<file path="src/rtl/memory_stage_if.sv">
// Data-memory bus between the Y86-64 memory stage and data memory.
// Request/grant/read-valid handshake:
//   mem_req    stage -> mem   access request, held until mem_gnt
//   mem_we     stage -> mem   1 = write, 0 = read (valid with mem_req)
//   mem_addr   stage -> mem   byte address
//   mem_wdata  stage -> mem   write data
//   mem_gnt    mem -> stage   request accepted this cycle
//   mem_rvalid mem -> stage   read data valid
//   mem_rdata  mem -> stage   read data
interface memory_stage_if;
    logic        mem_req;
    logic        mem_we;
    logic [63:0] mem_addr;
    logic [63:0] mem_wdata;
    logic        mem_gnt;
    logic        mem_rvalid;
    logic [63:0] mem_rdata;

    modport master (
        output mem_req, mem_we, mem_addr, mem_wdata,
        input  mem_gnt, mem_rvalid, mem_rdata
    );

    modport slave (
        input  mem_req, mem_we, mem_addr, mem_wdata,
        output mem_gnt, mem_rvalid, mem_rdata
    );
endinterface

</file>
<file path="src/rtl/memory_stage.sv">
// Y86-64 pipeline memory stage.
// Accepts one instruction at a time from E/M, classifies it as read
// (mrmovq, popq, ret), write (rmmovq, pushq, call) or no-op, performs the
// data-memory access over the memory_stage_if bus and presents a registered
// result to writeback as a one-cycle out_valid pulse.
// Ports:
//   clk, rst_n           clock, asynchronous active-low reset
//   in_valid / in_ready  E/M handshake; in_ready is high only in IDLE
//   in_*                 icode, valE, valA, valP, cond, dstE, dstM, stat
//   mem                  data-memory bus (master side)
//   out_valid, out_*     registered result; fields hold until next completion
module memory_stage #(
    parameter int MEM_BYTES = 8192,
    parameter int TIMEOUT   = 15
) (
    input  logic        clk,
    input  logic        rst_n,
    input  logic        in_valid,
    output logic        in_ready,
    input  logic [3:0]  in_icode,
    input  logic [63:0] in_valE,
    input  logic [63:0] in_valA,
    input  logic [63:0] in_valP,
    input  logic        in_cond,
    input  logic [3:0]  in_dstE,
    input  logic [3:0]  in_dstM,
    input  logic [1:0]  in_stat,
    memory_stage_if.master mem,
    output logic        out_valid,
    output logic [3:0]  out_icode,
    output logic [63:0] out_valE,
    output logic [63:0] out_valM,
    output logic        out_cond,
    output logic [3:0]  out_dstE,
    output logic [3:0]  out_dstM,
    output logic [1:0]  out_stat
);

    // Highest start address of a legal 8-byte access; the unsigned 64-bit
    // compare against it also rejects addresses that would wrap.
    localparam logic [63:0] ADDR_MAX = 64'(MEM_BYTES - 8);
    // Counter value seen during the TIMEOUT-th cycle of waiting.
    localparam logic [7:0]  CNT_LAST = 8'(TIMEOUT - 1);
    localparam logic [1:0]  STAT_AOK = 2'b00;
    localparam logic [1:0]  STAT_ADR = 2'b10;

    typedef enum logic [1:0] {
        IDLE    = 2'd0,
        REQ     = 2'd1,
        WAIT_RD = 2'd2
    } state_t;

    state_t      state_r;
    logic [7:0]  cnt_r;
    logic [3:0]  icode_r;
    logic [63:0] vale_r;
    logic        cond_r;
    logic [3:0]  dste_r;
    logic [3:0]  dstm_r;

    logic        is_read_s;
    logic        is_write_s;
    logic [63:0] addr_s;
    logic [63:0] wdata_s;
    logic        bypass_s;
    logic [1:0]  bypass_stat_s;
    logic        done_s;
    logic [63:0] done_valm_s;
    logic [1:0]  done_stat_s;

    assign in_ready = (state_r == IDLE);

    // Decode the incoming instruction: access kind, address, write data, bypass.
    always_comb begin
        is_read_s  = 1'b0;
        is_write_s = 1'b0;
        addr_s     = in_valE;
        wdata_s    = in_valA;
        case (in_icode)
            4'h4, 4'hA: is_write_s = 1'b1;
            4'h8: begin
                is_write_s = 1'b1;
                wdata_s    = in_valP;
            end
            4'h5: is_read_s = 1'b1;
            4'h9, 4'hB: begin
                is_read_s = 1'b1;
                addr_s    = in_valA;
            end
            default: begin
                is_read_s  = 1'b0;
                is_write_s = 1'b0;
            end
        endcase

        // A non-AOK status wins over address checking and passes through.
        if (in_stat != STAT_AOK) begin
            bypass_s      = 1'b1;
            bypass_stat_s = in_stat;
        end else if (!(is_read_s || is_write_s)) begin
            bypass_s      = 1'b1;
            bypass_stat_s = STAT_AOK;
        end else if (addr_s > ADDR_MAX) begin
            bypass_s      = 1'b1;
            bypass_stat_s = STAT_ADR;
        end else begin
            bypass_s      = 1'b0;
            bypass_stat_s = STAT_AOK;
        end
    end

    // Completion of an outstanding access: grant/read data win over timeout.
    always_comb begin
        done_s      = 1'b0;
        done_valm_s = 64'd0;
        done_stat_s = STAT_AOK;
        case (state_r)
            REQ: begin
                if (mem.mem_gnt) begin
                    if (mem.mem_we) begin
                        done_s = 1'b1;
                    end else if (mem.mem_rvalid) begin
                        done_s      = 1'b1;
                        done_valm_s = mem.mem_rdata;
                    end else begin
                        done_s = 1'b0;
                    end
                end else if (cnt_r == CNT_LAST) begin
                    done_s      = 1'b1;
                    done_stat_s = STAT_ADR;
                end else begin
                    done_s = 1'b0;
                end
            end
            WAIT_RD: begin
                if (mem.mem_rvalid) begin
                    done_s      = 1'b1;
                    done_valm_s = mem.mem_rdata;
                end else if (cnt_r == CNT_LAST) begin
                    done_s      = 1'b1;
                    done_stat_s = STAT_ADR;
                end else begin
                    done_s = 1'b0;
                end
            end
            default: done_s = 1'b0;
        endcase
    end

    // Stage FSM with registered bus request and writeback result.
    always_ff @(posedge clk or negedge rst_n) begin
        if (!rst_n) begin
            state_r       <= IDLE;
            cnt_r         <= 8'd0;
            icode_r       <= 4'd0;
            vale_r        <= 64'd0;
            cond_r        <= 1'b0;
            dste_r        <= 4'd0;
            dstm_r        <= 4'd0;
            mem.mem_req   <= 1'b0;
            mem.mem_we    <= 1'b0;
            mem.mem_addr  <= 64'd0;
            mem.mem_wdata <= 64'd0;
            out_valid     <= 1'b0;
            out_icode     <= 4'd0;
            out_valE      <= 64'd0;
            out_valM      <= 64'd0;
            out_cond      <= 1'b0;
            out_dstE      <= 4'd0;
            out_dstM      <= 4'd0;
            out_stat      <= STAT_AOK;
        end else begin
            out_valid <= 1'b0;
            case (state_r)
                IDLE: begin
                    if (in_valid) begin
                        icode_r <= in_icode;
                        vale_r  <= in_valE;
                        cond_r  <= in_cond;
                        dste_r  <= in_dstE;
                        dstm_r  <= in_dstM;
                        if (bypass_s) begin
                            out_valid <= 1'b1;
                            out_icode <= in_icode;
                            out_valE  <= in_valE;
                            out_valM  <= 64'd0;
                            out_cond  <= in_cond;
                            out_dstE  <= in_dstE;
                            out_dstM  <= in_dstM;
                            out_stat  <= bypass_stat_s;
                        end else begin
                            state_r       <= REQ;
                            cnt_r         <= 8'd0;
                            mem.mem_req   <= 1'b1;
                            mem.mem_we    <= is_write_s;
                            mem.mem_addr  <= addr_s;
                            mem.mem_wdata <= wdata_s;
                        end
                    end
                end
                REQ, WAIT_RD: begin
                    if (done_s) begin
                        state_r     <= IDLE;
                        mem.mem_req <= 1'b0;
                        out_valid   <= 1'b1;
                        out_icode   <= icode_r;
                        out_valE    <= vale_r;
                        out_valM    <= done_valm_s;
                        out_cond    <= cond_r;
                        out_dstE    <= dste_r;
                        out_dstM    <= dstm_r;
                        out_stat    <= done_stat_s;
                    end else if ((state_r == REQ) && mem.mem_gnt) begin
                        // Read granted without data: wait with a fresh budget.
                        state_r     <= WAIT_RD;
                        mem.mem_req <= 1'b0;
                        cnt_r       <= 8'd0;
                    end else begin
                        cnt_r <= cnt_r + 8'd1;
                    end
                end
                default: begin
                    state_r     <= IDLE;
                    mem.mem_req <= 1'b0;
                end
            endcase
        end
    end

endmodule

</file>
<file path="src/flat_wrapper.sv">
// flat-port wrapper written by rule: the top's interface ports become plain ports
module memory_stage_flat 
#(
    parameter int MEM_BYTES = 8192,
    parameter int TIMEOUT   = 15
)
  (clk, rst_n, in_valid, in_ready, in_icode, in_valE, in_valA, in_valP, in_cond, in_dstE, in_dstM, in_stat, out_valid, out_icode, out_valE, out_valM, out_cond, out_dstE, out_dstM, out_stat, mem_mem_req, mem_mem_we, mem_mem_addr, mem_mem_wdata, mem_mem_gnt, mem_mem_rvalid, mem_mem_rdata);
  memory_stage_if mem_i ();
  input  logic clk;
  input  logic rst_n;
  input  logic in_valid;
  output logic in_ready;
  input  logic [3:0] in_icode;
  input  logic [63:0] in_valE;
  input  logic [63:0] in_valA;
  input  logic [63:0] in_valP;
  input  logic in_cond;
  input  logic [3:0] in_dstE;
  input  logic [3:0] in_dstM;
  input  logic [1:0] in_stat;
  output logic out_valid;
  output logic [3:0] out_icode;
  output logic [63:0] out_valE;
  output logic [63:0] out_valM;
  output logic out_cond;
  output logic [3:0] out_dstE;
  output logic [3:0] out_dstM;
  output logic [1:0] out_stat;
  output wire logic [$bits(mem_i.mem_req)-1:0] mem_mem_req;
  output wire logic [$bits(mem_i.mem_we)-1:0] mem_mem_we;
  output wire logic [$bits(mem_i.mem_addr)-1:0] mem_mem_addr;
  output wire logic [$bits(mem_i.mem_wdata)-1:0] mem_mem_wdata;
  input wire logic [$bits(mem_i.mem_gnt)-1:0] mem_mem_gnt;
  input wire logic [$bits(mem_i.mem_rvalid)-1:0] mem_mem_rvalid;
  input wire logic [$bits(mem_i.mem_rdata)-1:0] mem_mem_rdata;
  assign mem_mem_req = mem_i.mem_req;
  assign mem_mem_we = mem_i.mem_we;
  assign mem_mem_addr = mem_i.mem_addr;
  assign mem_mem_wdata = mem_i.mem_wdata;
  assign mem_i.mem_gnt = mem_mem_gnt;
  assign mem_i.mem_rvalid = mem_mem_rvalid;
  assign mem_i.mem_rdata = mem_mem_rdata;
  memory_stage #(.MEM_BYTES(MEM_BYTES), .TIMEOUT(TIMEOUT)) u_core (.clk(clk), .rst_n(rst_n), .in_valid(in_valid), .in_ready(in_ready), .in_icode(in_icode), .in_valE(in_valE), .in_valA(in_valA), .in_valP(in_valP), .in_cond(in_cond), .in_dstE(in_dstE), .in_dstM(in_dstM), .in_stat(in_stat), .mem(mem_i), .out_valid(out_valid), .out_icode(out_icode), .out_valE(out_valE), .out_valM(out_valM), .out_cond(out_cond), .out_dstE(out_dstE), .out_dstM(out_dstM), .out_stat(out_stat));
endmodule
</file>
<file path="config.mk">
export PLATFORM = asap7
export DESIGN_NAME = memory_stage_flat
export DESIGN_NICKNAME = d
export VERILOG_FILES = /design/src/rtl/memory_stage_if.sv /design/src/rtl/memory_stage.sv /design/src/flat_wrapper.sv
export SDC_FILE = /design/constraint.sdc
export NUM_CORES = 1
export LEC_CHECK = 0
export BUFFER_PORTS_ARGS = -buffer_cell BUFx2_ASAP7_75t_R
export CAP_MARGIN = 25
export CORE_MARGIN = 0.75
export CORE_UTILIZATION = 30
export CORNER = TC
export CTS_BUF_LIST = BUFx8_ASAP7_75t_R
export DETAILED_ROUTE_END_ITERATION = 10
export SYNTH_ARGS = -nofsm -noshare
export SYNTH_HDL_FRONTEND = slang
export SYNTH_SLANG_ARGS = --single-unit
export TNS_END_PERCENT = 5
</file>
<file path="constraint.sdc">
# times in ps, capacitances in fF
create_clock -name clk -period 369 [get_ports clk]
set_clock_uncertainty 5 [all_clocks]
set_input_delay 36.9 -clock clk [delete_from_list [all_inputs] [get_ports clk]]
set_output_delay 36.9 -clock clk [all_outputs]
set_load 5 [all_outputs]
</file>
<file path="asap7_excerpts/config.mk">
# From asap7/config.mk (excerpt)
# The design's config.mk overrides what is set with ?=.
export DONT_USE_CELLS          = *x1p*_ASAP7* *xp*_ASAP7*
export DONT_USE_CELLS          += SDF* ICG*
export IO_PLACER_H             ?= M4
export IO_PLACER_V             ?= M5
export MIN_ROUTING_LAYER       ?= M2
export MIN_CLK_ROUTING_LAYER   ?= M4
export MAX_ROUTING_LAYER       ?= M7
</file>
<file path="asap7_excerpts/tech.lef">
# From asap7/lef/asap7_tech_1x_201209.lef (excerpt)
LAYER M1
  TYPE ROUTING ;
  DIRECTION VERTICAL ;
  PITCH 0.036 ;
  WIDTH 0.018 ;
END M1
LAYER M2
  TYPE ROUTING ;
  DIRECTION HORIZONTAL ;
  WIDTH 0.018 ;
  PITCH 0.045 0.036 ;
END M2
LAYER M3
  TYPE ROUTING ;
  DIRECTION VERTICAL ;
  PITCH 0.036 ;
  WIDTH 0.018 ;
END M3
LAYER M4
  TYPE ROUTING ;
  DIRECTION HORIZONTAL ;
  PITCH 0.048 ;
  WIDTH 0.024 ;
END M4
LAYER M5
  TYPE ROUTING ;
  DIRECTION VERTICAL ;
  PITCH 0.048 ;
  WIDTH 0.024 ;
END M5
LAYER M6
  TYPE ROUTING ;
  DIRECTION HORIZONTAL ;
  PITCH 0.064 ;
  WIDTH 0.032 ;
END M6
LAYER M7
  TYPE ROUTING ;
  DIRECTION VERTICAL ;
  PITCH 0.064 ;
  WIDTH 0.032 ;
  TYPE ROUTING ;
  DIRECTION VERTICAL ;
END M7
# From asap7/lef/asap7sc7p5t_28_R_1x_220121a.lef (excerpt)
SITE asap7sc7p5t
  CLASS CORE ;
  SIZE 0.054 BY 0.270 ;
END asap7sc7p5t
</file>
<file path="asap7_excerpts/setRC.tcl">
# From asap7/setRC.tcl (excerpt)
# kohm/um and fF/um, for estimates until the routed wires are extracted.
set_layer_rc -layer M2 -resistance 4.62311E-02 -capacitance 1.84542E-01
set_layer_rc -layer M3 -resistance 3.63251E-02 -capacitance 1.53955E-01
set_layer_rc -layer M4 -resistance 2.03083E-02 -capacitance 1.89434E-01
set_layer_rc -layer M5 -resistance 1.93005E-02 -capacitance 1.71593E-01
set_layer_rc -layer M6 -resistance 1.18619E-02 -capacitance 1.76146E-01
set_layer_rc -layer M7 -resistance 1.25311E-02 -capacitance 1.47030E-01
set_wire_rc -signal -resistance 3.23151E-02 -capacitance 1.73323E-01
set_wire_rc -clock -resistance 5.13971E-02 -capacitance 1.44549E-01
</file>
<file path="asap7_excerpts/cells.lib">
/* Parts of the Liberty data used for synthesis and timing (excerpt, values as in the source). It
   holds, for a selection of cell families, the type with the most instances after synthesis of run
   1. Some cells of the worst setup path after layout of run 1 are included. Some of that path's
   arcs have their delay table, with only the index points near the path's slews and loads. Of an
   arc's conditions, only those that set its delay on the path are kept. The other tables are
   samples, cut to their first index points. All files have the units and conditions of the first.
   Everything else is left out. */
/* asap7/lib/NLDM/asap7sc7p5t_AO_RVT_TT_nldm_211120.lib.gz */
library (asap7sc7p5t_AO_RVT_TT_nldm_211120) {
  delay_model : table_lookup;
  capacitive_load_unit (1,ff);
  leakage_power_unit : "1pW";
  time_unit : "1ps";
  voltage_unit : "1V";
  nom_temperature : 25;
  nom_voltage : 0.7;
  operating_conditions (PVT_0P7V_25C) {
    process : 1;
    temperature : 25;
    voltage : 0.7;
  }
  lu_table_template (delay_template_7x7_x1) {
    variable_1 : input_net_transition;
    variable_2 : total_output_net_capacitance;
  }
  power_lut_template (power_template_7x7_x1) {
    variable_1 : input_transition_time;
    variable_2 : total_output_net_capacitance;
  }
  cell (AO21x1_ASAP7_75t_R) {
    area : 0.08748;
    leakage_power () {
      value : 121.333;
    }
    pin (Y) {
      direction : output;
      function : "(A1 * A2) + (B)";
      internal_power () {
        related_pin : "B";
        when : "(!A1 * !A2)";
        rise_power (power_template_7x7_x1) {
          index_1 ("5, 10, 20");
          index_2 ("0.72, 1.44, 2.88");
          values ( \
            "0.101072, 0.105126, 0.108445", \
            "0.096912, 0.100737, 0.104178", \
            "0.092836, 0.0960597, 0.100402" \
          );
        }
      }
    }
    pin (A1) {
      direction : input;
      capacitance : 0.556025;
    }
    pin (A2) {
      direction : input;
      capacitance : 0.57002;
    }
    pin (B) {
      direction : input;
      capacitance : 0.570737;
    }
  }
  cell (AO22x2_ASAP7_75t_R) {
    area : 0.1458;
    pin (Y) {
      direction : output;
      function : "(A1 * A2) + (B1 * B2)";
      timing () {
        related_pin : "A2";
        timing_sense : positive_unate;
        timing_type : combinational;
        when : "(A1 * !B1 * B2)";
        cell_rise (delay_template_7x7_x1) {
          index_1 ("40, 80, 160");
          index_2 ("1.44, 2.88");
          values ( \
            "32.9409, 36.7918", \
            "41.1049, 45.0478", \
            "52.1774, 56.3911" \
          );
        }
      }
    }
    pin (A1) {
      direction : input;
      capacitance : 0.510194;
    }
    pin (A2) {
      direction : input;
      capacitance : 0.558678;
    }
    pin (B1) {
      direction : input;
      capacitance : 0.546109;
    }
    pin (B2) {
      direction : input;
      capacitance : 0.584891;
    }
  }
}
/* asap7/lib/NLDM/asap7sc7p5t_INVBUF_RVT_TT_nldm_220122.lib.gz */
library (asap7sc7p5t_INVBUF_RVT_TT_nldm_211120) {
  lu_table_template (delay_template_7x7_x1) {
    variable_1 : input_net_transition;
    variable_2 : total_output_net_capacitance;
  }
  cell (BUFx3_ASAP7_75t_R) {
    area : 0.08748;
    pin (Y) {
      direction : output;
      function : "A";
      timing () {
        related_pin : "A";
        timing_sense : positive_unate;
        timing_type : combinational;
        cell_rise (delay_template_7x7_x1) {
          index_1 ("20, 40, 80, 160");
          index_2 ("11.52, 23.04, 46.08");
          values ( \
            "34.7612, 50.1283, 80.6707", \
            "40.228, 55.5787, 85.9752", \
            "47.4627, 62.842, 93.3083", \
            "57.2867, 72.6131, 103.187" \
          );
        }
      }
    }
    pin (A) {
      direction : input;
      capacitance : 0.62959;
    }
  }
  cell (INVx1_ASAP7_75t_R) {
    area : 0.04374;
    leakage_power () {
      value : 51.1588;
    }
    pin (Y) {
      direction : output;
      function : "!A";
    }
    pin (A) {
      direction : input;
      capacitance : 0.619928;
    }
  }
}
/* asap7/lib/NLDM/asap7sc7p5t_OA_RVT_TT_nldm_211120.lib.gz */
library (asap7sc7p5t_OA_RVT_TT_nldm_211120) {
  lu_table_template (delay_template_7x7_x1) {
    variable_1 : input_net_transition;
    variable_2 : total_output_net_capacitance;
  }
  cell (OA21x2_ASAP7_75t_R) {
    area : 0.10206;
    pin (Y) {
      direction : output;
      function : "(A1 * B) + (A2 * B)";
      timing () {
        related_pin : "A2";
        timing_sense : positive_unate;
        timing_type : combinational;
        cell_rise (delay_template_7x7_x1) {
          index_1 ("10, 20, 40");
          index_2 ("5.76, 11.52, 23.04");
          values ( \
            "31.9927, 43.7654, 66.7226", \
            "35.1427, 46.9353, 69.8954", \
            "40.6171, 52.3912, 75.3931" \
          );
        }
      }
    }
    pin (A1) {
      direction : input;
      capacitance : 0.554684;
    }
    pin (A2) {
      direction : input;
      capacitance : 0.584891;
    }
    pin (B) {
      direction : input;
      capacitance : 0.572654;
    }
  }
}
/* asap7/lib/NLDM/asap7sc7p5t_SEQ_RVT_TT_nldm_220123.lib */
library (asap7sc7p5t_SEQ_RVT_TT_nldm_220123) {
  power_lut_template (passive_power_template_7x1) {
    variable_1 : input_transition_time;
  }
  cell (DFFASRHQNx1_ASAP7_75t_R) {
    area : 0.37908;
    leakage_power () {
      value : 288.555;
    }
    pin (QN) {
      direction : output;
      function : "IQN";
    }
    pin (CLK) {
      direction : input;
      capacitance : 0.462899;
      internal_power () {
        when : "(!D * !RESETN * !SETN * !QN)";
        rise_power (passive_power_template_7x1) {
          index_1 ("5, 10");
          values ( \
            "0.267014, 0.264108" \
          );
        }
      }
    }
    pin (D) {
      direction : input;
      capacitance : 0.561679;
    }
    pin (RESETN) {
      direction : input;
      capacitance : 0.73979;
    }
    pin (SETN) {
      direction : input;
      capacitance : 1.07945;
    }
    ff (IQN,IQNN) {
      clear : "!SETN";
      clocked_on : "CLK";
      next_state : "!D";
      preset : "!RESETN";
    }
  }
}
/* asap7/lib/NLDM/asap7sc7p5t_SIMPLE_RVT_TT_nldm_211120.lib.gz */
library (asap7sc7p5t_SIMPLE_RVT_TT_nldm_211120) {
  lu_table_template (delay_template_7x7_x1) {
    variable_1 : input_net_transition;
    variable_2 : total_output_net_capacitance;
  }
  cell (AND4x2_ASAP7_75t_R) {
    area : 0.11664;
    pin (Y) {
      direction : output;
      function : "(A * B * C * D)";
      timing () {
        related_pin : "C";
        timing_sense : positive_unate;
        timing_type : combinational;
        cell_rise (delay_template_7x7_x1) {
          index_1 ("10, 20");
          index_2 ("1.44, 2.88, 5.76");
          values ( \
            "36.4583, 41.1861, 48.8631", \
            "38.2882, 43.0265, 50.7215" \
          );
        }
      }
    }
    pin (A) {
      direction : input;
      capacitance : 0.594102;
    }
    pin (B) {
      direction : input;
      capacitance : 0.551155;
    }
    pin (C) {
      direction : input;
      capacitance : 0.548683;
    }
    pin (D) {
      direction : input;
      capacitance : 0.565816;
    }
  }
  cell (NOR2x1_ASAP7_75t_R) {
    area : 0.08748;
    leakage_power () {
      value : 82.0628;
    }
    pin (Y) {
      direction : output;
      function : "(!A * !B)";
    }
    pin (A) {
      direction : input;
      capacitance : 1.00136;
    }
    pin (B) {
      direction : input;
      capacitance : 1.01718;
    }
  }
}
</file>
The excerpt's cells in the synthesized netlist of run 1
Instances and area: DFFASRHQNx1 (number 360, total area 136.469 sq um); INVx1 (number 281, total area 12.291 sq um); AO21x1 (number 238, total area 20.820 sq um); NOR2x1 (number 157, total area 13.734 sq um); OA21x2 (number 90, total area 9.185 sq um); AO22x2 (number 60, total area 8.748 sq um); BUFx3 (number 30, total area 2.624 sq um); AND4x2 (number 1, total area 0.117 sq um); other types (22) (number 583, total area 56.527 sq um); total (number 1800, total area 260.515 sq um).

Cell delays on the worst setup path of the routed design of run 1
With extracted wires. A load is pins plus wire; the timer also models wire resistance, so a delay can differ from the table's value at that load.

Kind: input-to-reg. Input arrival: 36.9 ps.

Arcs: BUFx2 (timing arc A to Y, transitions fall to fall, wire delay to the input 0.0 ps, slew at the input 0.1 ps, output load 0.59 fF, cell delay 15.0 ps); BUFx2 (timing arc A to Y, transitions fall to fall, wire delay to the input 0.0 ps, slew at the input 6.8 ps, output load 2.90 fF, cell delay 21.7 ps); OR4x1 (timing arc B to Y, transitions fall to fall, wire delay to the input 1.1 ps, slew at the input 15.4 ps, output load 0.60 fF, cell delay 35.8 ps); OR5x1 (timing arc E to Y, transitions fall to fall, wire delay to the input 0.0 ps, slew at the input 12.8 ps, output load 7.78 fF, cell delay 75.0 ps); OAI21x1 (timing arc A2 to Y, transitions fall to rise, wire delay to the input 6.5 ps, slew at the input 72.4 ps, output load 0.74 fF, cell delay 22.0 ps); AND4x1 (timing arc C to Y, transitions rise to rise, wire delay to the input 0.1 ps, slew at the input 24.3 ps, output load 1.12 fF, cell delay 34.9 ps); AND4x2 (timing arc C to Y, transitions rise to rise, wire delay to the input 0.2 ps, slew at the input 18.1 ps, output load 1.92 fF, cell delay 39.4 ps); OA21x2 (timing arc A2 to Y, transitions rise to rise, wire delay to the input 0.4 ps, slew at the input 19.2 ps, output load 7.55 fF, cell delay 37.4 ps); BUFx3 (timing arc A to Y, transitions rise to rise, wire delay to the input 2.6 ps, slew at the input 41.4 ps, output load 12.96 fF, cell delay 40.4 ps); AO22x2 (timing arc A2 to Y, transitions rise to rise, wire delay to the input 3.5 ps, slew at the input 46.7 ps, output load 0.94 fF, cell delay 33.0 ps); BUFx2 (timing arc A to Y, transitions rise to rise, wire delay to the input 0.1 ps, slew at the input 11.2 ps, output load 0.95 fF, cell delay 18.2 ps).

Arrival time: 424.4 ps. Data required time: 429.3 ps. Path slack: 4.9 ps.

==> flow_metrics.tcl, run 1 <==
set metrics [dict create \
    worst-r2r-cell-count 8 \
    htreeDepth 2 \
    place_hpwl_um 5980 \
    p_leak_nw 296 \
    utilization_pct 43.2 \
    cts.sinks 360 \
    hold_class "in2reg" \
    max_slew_margin_pct 17.7 \
    syn_to_final_growth_pct 42.2 \
    holdPathStages 4 \
    first_pass_iters 3 \
    syn_inst 1800 \
    antenna_cells 0 \
    setup_viol 0 \
    grt-ovfl-total 0 \
    cp-startpoint "in_valE[59]" \
    synth.top_cell.area_share_pct 52.4 \
    drive_above_1_share_pct 50.3 \
    end_kind "register" \
    crit-reg2reg-launch "u_core.cnt_r[2]" \
    power_density_nw_per_um2 8270 \
    ios 551 \
    die_area_um2 959 \
    peakVddDrop_mv 3.42 \
    ys.flop_type "DFFASRHQNx1" \
    cts_made_buffers 46 \
    cts_buffer_depth 3 \
    max_clock_freq_ghz 2.75 \
    grt_usage_pct 10.2 \
    cp_max_fo 17 \
    die_w_um 31.0 \
    power_mw 3.06 \
    rsz0062_at_grt "yes" \
    reg2reg_to "u_core.out_valE[40]" \
    fin_crit_sh_pct 98.7 \
    min_period_ps 364 \
    crit_path_end "u_core.out_valM[63]" \
    vias 23001 \
    path_common_cell "BUFx2" \
    clockRootBuffer "BUFx8" \
    drcViolationCount 0 \
    hold_violations 0 \
    ant_nets 0 \
    viasPerCell 6.61 \
    wl_per_cell_um 2.41 \
    reg2reg_slack_ps 6 \
    rows 108 \
    cap_violations 0 \
    fill_cells 4132 \
    max_stage_delay_ps 75 \
    drt-total-wl_um 8370 \
    port_buffers 550 \
    crit_slowest_cell "OR5x1" \
    cp.required_ps 429 \
    start_util_pct 30.4 \
    wl_m2_um 2990 \
    worstPathArrival_ps 424 \
    synth_area_leaders "DFFASRHQNx1 52%, AO21x1 8.0%, NOR2x1 5.3%" \
    insertion_delay_ps 88 \
    ys_seq_elements 360 \
    wl_m4_um 1100 \
    status "complete, no violations" \
    crit_chain "BUFx2 -> BUFx2 -> OR4x1 -> OR5x1 -> OAI21x1 -> AND4x1 -> AND4x2 -> OA21x2 -> BUFx3 -> AO22x2 -> BUFx2" \
    async_reset_ff_share_pct 100 \
    yosysUniqueCellTypes 30 \
    clk_pin_slew_ps 15 \
    grt_pass1_vias 21348 \
    synth_area_um2 261 \
    core-area_um2 858 \
    avgSynthCellArea_um2 0.145 \
    place_congestion 0.591 \
    grt_max_degree 89 \
    die_y_um 31.0 \
    yosysSeqAreaShare_pct 52.4 \
    drv_slew 0 \
    start_kind "input pin" \
    nNetsFinal 3449 \
    grt_pass1_wl_um 12400 \
    synthMostInstantiatedCell "DFFASRHQNx1" \
    ys.warnings.count 1 \
    m3_length_um 3950 \
    cts_tree "built" \
    tightestPinTransition_ps 263 \
    yosysTopAreaCell "DFFASRHQNx1" \
    drt_iter0_markers 524 \
    crit_type "in2reg" \
    ys_top_cells_by_count "360 x DFFASRHQNx1, 281 x INVx1, 238 x AO21x1, 157 x NOR2x1, 136 x AND2x2" \
]
-- cell families (layout without fill, tap and decap cells) --
family,count (synthesis),in the layout,share of synthesized area [%]
AOI/OAI and AO/OA,578,578,23.6
and+or+nand+nor,451,451,15.5
buffers and inverters,410,1458,8.54
DFF,360,360,52.4
other,1,360,0.0168
-- repair_timing --
item,CTS,global route
hold buffers,406,8
setup endpoints to repair,0,87
setup buffers,0,3
endpoints found under the hold margin,310,8
-- where the power goes --
group	switching, mW	internal [mW]	total, mW
clock	0.434	0.535	0.969
combinational	0.567	0.442	1.01
sequential	0.0827	1.00	1.09
-- cell type report --
cell class | count | area, um^2 | share of cell area, %
Clock buffer | 57 | 9.97 | 2.69
Clock inverter | 25 | 1.31 | 0.354
Inverter | 283 | 12.4 | 3.36
Multi-Input combinational cell | 1029 | 102 | 27.5
Sequential cell | 360 | 136 | 36.8
Tap cell | 271 | 7.90 | 2.13
Tie cell | 360 | 15.7 | 4.25
Timing Repair Buffer | 1093 | 84.9 | 22.9
-- flip-flops by register name (all words and copies together), names as in the netlist --
register,cells
u_core.out_valE,64
u_core.out_icode,4
u_core.out_valM,64
u_core.out_dstE,4
u_core.out_valid,1
u_core.mem.mem_we,1
u_core.dstm_r,4
u_core.dste_r,4
u_core.out_stat,2
u_core.mem.mem_addr,64
u_core.out_cond,1
u_core.state_r,2
u_core.out_dstM,4
u_core.mem.mem_wdata,64
u_core.cnt_r,8
u_core.vale_r,64
u_core.icode_r,4
u_core.cond_r,1
-- through the flow --
step | setup TNS [ps] | hold slack [ps] | area [um^2] | setup WS (ps) | std cells
CTS | 0 | 0.200 | 369 | 4.20 | 3466
detailed placement | -12395 | 46.4 | 328 | -59.6 | 2978
global route | -48.7 | 0.0849 | 370 | -3.48 | 3478
floorplan | 0 | 10.7 | 276 | 15.5 | 2159
finish | 0 | 5.85 | 370 | 4.86 | 3478
global placement | -12779 | 47.5 | 328 | -61.7 | 2978
-- worst max-delay path: cells and delay by family --
kind	cells	cell delay, ps
AOI/OAI and AO/OA	3	92
buffers and inverters	4	95
and+or+nand+nor	4	185
-- cells in the final DEF (no fill, tap or decap), types with 3 or more instances in the layout --
cell,Yosys,final
AND5x1,5,5
BUFx2,95,962
INVx1,281,297
AND4x1,6,6
AND3x1,9,9
AO221x1,6,6
TIEHIx1,1,360
OA211x2,80,80
AO21x1,238,238
DFFASRHQNx1,360,360
NAND2x1,9,9
BUFx3,30,90
AO22x2,60,62
OR3x1,13,13
OA21x2,90,90
NOR2x1,157,157
AOI21x1,84,84
BUFx6f,2,32
OR2x2,82,82
BUFx10,0,4
OR4x1,23,23
BUFx8,0,59
OAI21x1,10,10
INVx2,2,6
OR5x1,10,10
INVx4,0,3
AND2x2,136,136
-- layer usage --
metal,GRT usage (%),vias to the layer above
M6,0,0
M3,20.4,1814
M5,2.34,2
M1,-,8276
M2,23.7,12531
M7,0,-
M4,3.72,378
-- worst min-delay path by stage --
| stage | from | to | slack (ps) |
|---|---|---|---|
| finish | in_valE[59] | u_core.vale_r[59] | 6 |
| global route | in_valA[35] | u_core.mem.mem_wdata[35] | 0.08 |
| CTS | in_valA[35] | u_core.mem.mem_wdata[35] | 0.2 |
| detailed placement | rst_n | u_core.mem.mem_addr[5] | 46 |
| global placement | rst_n | u_core.mem.mem_addr[11] | 48 |
| floorplan | rst_n | u_core.cnt_r[0] | 11 |
Note: power is estimated with default switching activity, not from simulation.
==> inputs of run 2 (changes only) <==
- RECOVER_POWER: not set -> 100
==> flow_metrics.tcl, run 2 (synthesized netlist as in run 1, its figures left out) <==
set metrics [dict create \
    grt-ovfl-total 0 \
    drive_above_1_share_pct 50.3 \
    max_clock_freq_ghz 2.67 \
    syn_to_final_growth_pct 41.7 \
    cap_violations 0 \
    power_density_nw_per_um2 8300 \
    grt_pass1_vias 21348 \
    regArea_um2 136 \
    viasPerCell 6.61 \
    end_kind "register" \
    fin_crit_sh_pct 101 \
    max_slew_margin_pct -38.0 \
    htreeDepth 2 \
    place_congestion 0.591 \
    worstPathArrival_ps 436 \
    ios 551 \
    start_util_pct 30.4 \
    crit_type "in2reg" \
    die_w_um 31.0 \
    clockRootBuffer "BUFx8" \
    utilization_pct 43.0 \
    drcViolationCount 0 \
    hold_class "in2reg" \
    tightestPinTransition_ps 441 \
    cts_buffer_depth 3 \
    rows 108 \
    cts_made_buffers 46 \
    vias 22980 \
    cp_max_fo 18 \
    fill_cells 4156 \
    clk_pin_slew_ps 15 \
    dpl.cell_count 2978 \
    cts.sinks 360 \
    dp_slack_ps -59.6 \
    die_y_um 31.0 \
    port_buffers 550 \
    peakVddDrop_mv 3.37 \
    min_period_ps 374 \
    drt_iter0_markers 558 \
    wl_per_cell_um 2.41 \
    antenna_cells 0 \
    place_hpwl_um 5980 \
    layout.cells.non_filler 3478 \
    ant_nets 0 \
    status "complete, but fails checks" \
    first_pass_iters 6 \
    grt_usage_pct 10.2 \
    insertion_delay_ps 88 \
    die_area_um2 959 \
    grt_pass1_wl_um 12400 \
    cts_tree "built" \
    tns_ps -74.6 \
    multiInputGateArea_um2 102 \
    drt-total-wl_um 8380 \
    start_kind "input pin" \
    fin_ws_ps -5.36 \
    cp.required_ps 431 \
    rsz0062_at_grt "yes" \
    nNetsFinal 3449 \
    core-area_um2 858 \
    drv_slew 89 \
    grt_max_degree 89 \
    p_leak_nw 292 \
    setup_viol 27 \
    final_cell_mix "984 x BUFx2, 360 x DFFASRHQNx1, 360 x TIEHIx1" \
    violations "max-slew violations, negative setup slack" \
    final_common_cell "BUFx2" \
    hold_violations 0 \
]
-- run 2: cell count changes in the layout (fill, tap and decap cells not counted) --
| cell | previous run | this run |
|---|---|---|
| BUFx2 | 962 | 984 |
| BUFx6f | 32 | 20 |
| BUFx3 | 90 | 84 |
| BUFx10 | 4 | 2 |
| BUFx8 | 59 | 57 |
-- run 2: routing by layer --
metal | wire, um | track usage, % | share of wire (%) | up-vias
M7 | 0 | 0 | 0 | -
M6 | 0 | 0 | 0 | 0
M5 | 322 | 2.34 | 3.8 | 2
M4 | 1090 | 3.72 | 13 | 379
M3 | 3960 | 20.4 | 47 | 1814
M2 | 3000 | 23.7 | 36 | 12509
M1 | - | - | - | 8276
-- run 2: repair_timing --
item	in CTS	in global routing
setup endpoints to repair	0	87
hold buffers	406	8
endpoints found under the hold margin	310	8
setup buffers	0	3
-- run 2: final timing paths --
kind	start	cells after the start	slack, ps	endpoint
worst max-delay path	in_valE[59]	11	-5	u_core.mem.mem_wdata[13]
worst min-delay path	in_valE[63]	4	6	u_core.vale_r[63]
worst max register to register	u_core.cnt_r[2]	10	9	u_core.out_valM[3]
worst min register to register	u_core.mem.mem_addr[24]	2	63	u_core.mem.mem_addr[24]
max in group asynchronous	rst_n	4	130	u_core.out_valM[40]
min in group asynchronous	rst_n	4	46	u_core.mem.mem_wdata[22]
-- run 2: area by class of cell --
cell class                      count  share of cell area (%)
Clock buffer                       57                    2.70
Clock inverter                     25                   0.356
Inverter                          283                    3.37
Multi-Input combinational cell   1029                    27.6
Sequential cell                   360                    37.0
Tap cell                          271                    2.14
Tie cell                          360                    4.27
Timing Repair Buffer             1093                    22.6
-- run 2: report_power, final --
part	switching, mW	internal [mW]
logic	0.566	0.440
registers	0.0825	1.00
clock network	0.435	0.535
total	1.08	1.98
-- run 2: critical path, cell delays in order --
cell,delay (ps)
BUFx2,15
BUFx2,22
OR4x1,36
OR5x1,76
OA21x2,39
OR4x1,41
OR3x1,36
NOR2x1,13
BUFx2,34
BUFx3,43
OA21x2,31
-- run 2: per-stage QoR --
stage	area [um^2]	hold slack (ps)	total power [mW]
2_1_floorplan	276	10.7	1.71
3_3_place_gp	328	47.5	2.00
3_5_place_dp	328	46.4	2.00
4_1_cts	369	0.200	3.06
5_1_grt	369	0.0849	3.17
6_report	369	6.03	3.06
==> inputs of run 3 (changes only) <==
--- a/config.mk
+++ b/config.mk
@@ -10,3 +10,3 @@
 export CORE_MARGIN = 0.75
-export CORE_UTILIZATION = 30
+export CORE_UTILIZATION = 40
 export CORNER = TC
@@ -14,3 +14,3 @@
 export DETAILED_ROUTE_END_ITERATION = 10
-export RECOVER_POWER = 100
+export RECOVER_POWER = 50
 export SYNTH_ARGS = -nofsm -noshare
--- a/constraint.sdc
+++ b/constraint.sdc
@@ -5,2 +5,2 @@
 set_output_delay 36.9 -clock clk [all_outputs]
-set_load 5 [all_outputs]
+set_load 1 [all_outputs]
==> flow_metrics.tcl, run 3 (synthesized netlist as in run 1, its figures left out) <==
set metrics [dict create \
    max_stage_delay_ps 72 \
    m3_length_um 3750 \
    p_leak_nw 288 \
    end_kind "register" \
    crit_type "reg2reg" \
    violations "max-slew violations, negative setup slack" \
    drt_iter0_markers 627 \
    cp.required_ps 429 \
    grt_pass1_wl_um 11900 \
    start_util_pct 40.3 \
    nNetsFinal 3400 \
    path_buf_inv 1 \
    fin_ws_ps -6.82 \
    combPwrFrac_pct 29.4 \
    crit_chain "NOR2x1 -> AND5x1 -> OR2x2 -> AND3x1 -> AOI21x1 -> BUFx6f -> OA211x2 -> AOI21x1" \
    seqPwrFrac_pct 37.7 \
    wl_m2_um 2770 \
    power.internal_mw 1.94 \
    grt_pass1_vias 21146 \
    die_y_um 27.0 \
    max_slew_margin_pct -64.2 \
    vias 22564 \
    place_congestion 0.599 \
    critPathTopFamily "simple AND/OR/NAND/NOR gates" \
    drv_slew 98 \
    drive_above_1_share_pct 49.6 \
    cap_violations 0 \
    rows 94 \
    wl_per_cell_um 2.34 \
    holdWs_ps 5.40 \
    die_area_um2 730 \
    status "complete, but fails checks" \
    layout.cells.non_filler 3395 \
    wl_m4_um 1010 \
    drt-total-wl_um 7940 \
    final_common_cell "BUFx2" \
    hold_violations 0 \
    setup_viol 28 \
    dp_slack_ps -57.1 \
    grt_max_degree 98 \
    antenna_cells 0 \
    insertion_delay_ps 86 \
    cp_max_fo 58 \
    fin_crit_sh_pct 102 \
    grt_usage_pct 12.8 \
    switching_share_pct 32.5 \
    power.switching_mw 0.935 \
    cts_tree "built" \
    clockRootBuffer "BUFx8" \
    place_hpwl_um 5610 \
    worstPathArrival_ps 436 \
    cts_buffer_depth 3 \
    peakVddDrop_mv 2.79 \
    rsz0062_at_grt "no" \
    die_w_um 27.0 \
    hold_class "in2reg" \
    final_cell_mix "939 x BUFx2, 360 x DFFASRHQNx1, 360 x TIEHIx1" \
    tightestPinTransition_ps 525 \
    clk_pin_slew_ps 15 \
    max_clock_freq_ghz 2.66 \
    port_buffers 550 \
    start_kind "register" \
    ios 551 \
    path_common_cell "AOI21x1" \
    first_pass_iters 4 \
    cts.sinks 360 \
    htreeDepth 2 \
    dpl.cell_count 2933 \
    ant_nets 0 \
    syn_to_final_growth_pct 39.7 \
    power_density_nw_per_um2 7900 \
    power_frac_clock_pct 32.9 \
    viasPerCell 6.65 \
    core-area_um2 647 \
    grt-ovfl-total 0 \
    min_period_ps 376 \
    top_layer "M7" \
    crit_slowest_cell "DFFASRHQNx1" \
    drcViolationCount 0 \
    cts_made_buffers 45 \
]
-- run 3: cell count changes in the layout (fill, tap and decap cells not counted), sizes merged --
cell  change
BUF      -50
INV       +2
-- run 3: area by class of cell --
cell class	count	area, um^2
clock buffer	55	9.62
clock inverter	27	1.43
fill	3450	283
inverter	283	12.4
multi-input combinational	1029	102
sequential	360	136
tap	236	6.88
tie	360	15.7
timing repair buffer	1045	79.7
-- run 3: power groups by stage --
stage / clock network [mW] / logic, mW / registers (mW)
floorplan: 0 / 0.490 / 1.08
global placement: 0 / 0.754 / 1.10
detailed placement: 0 / 0.758 / 1.10
CTS: 0.961 / 0.844 / 1.08
global route: 1.00 / 0.889 / 1.09
finish: 0.947 / 0.846 / 1.08
-- run 3: what timing repair did --
| action | CTS | global route |
|---|---|---|
| setup buffers | 0 | 1 |
| setup endpoints to repair | 0 | 21 |
| hold endpoints to repair | 327 | 11 |
| hold buffers | 368 | 11 |
-- run 3: final timing paths --
| check | slack (ps) | end | depth (start not counted) | startpoint |
|---|---|---|---|---|
| setup / recovery | -7 | u_core.out_valE[40] | 8 | u_core.cnt_r[2] |
| hold / removal | 5 | u_core.out_valE[21] | 5 | in_valE[21] |
| setup reg to reg | -7 | u_core.out_valE[40] | 8 | u_core.cnt_r[2] |
| hold reg to reg | 63 | u_core.mem.mem_addr[32] | 2 | u_core.mem.mem_addr[32] |
| max in group asynchronous | 111 | u_core.mem.mem_addr[59] | 5 | rst_n |
| min in group asynchronous | 49 | u_core.cnt_r[3] | 5 | rst_n |
-- run 3: tightest hold or removal path, delay by kind of cell --
kind / cells / cell delay, ps
compound gates: 2 / 25
buf+inv: 2 / 36
simple gates: 1 / 11
-- run 3: metal layers --
layer / vias up / track usage [%]
M4: 404 / 4.31
M2: 12259 / 29.2
M5: 4 / 3.73
M1: 8179 / -
M3: 1714 / 25.8
M6: 4 / 0
M7: - / 0
-- run 3: per-stage QoR --
stage                     total power, mW  TNS [ps]  instance area (um^2)  utilization, %
final                                2.88      -114                   364            56.3
after floorplan                      1.57         0                   276               -
after global routing                 2.98         0                   364            56.3
after detailed placement             1.86     -9749                   326            50.4
after CTS                            2.89         0                   364            56.2
after global placement               1.85     -9451                   326            50.4
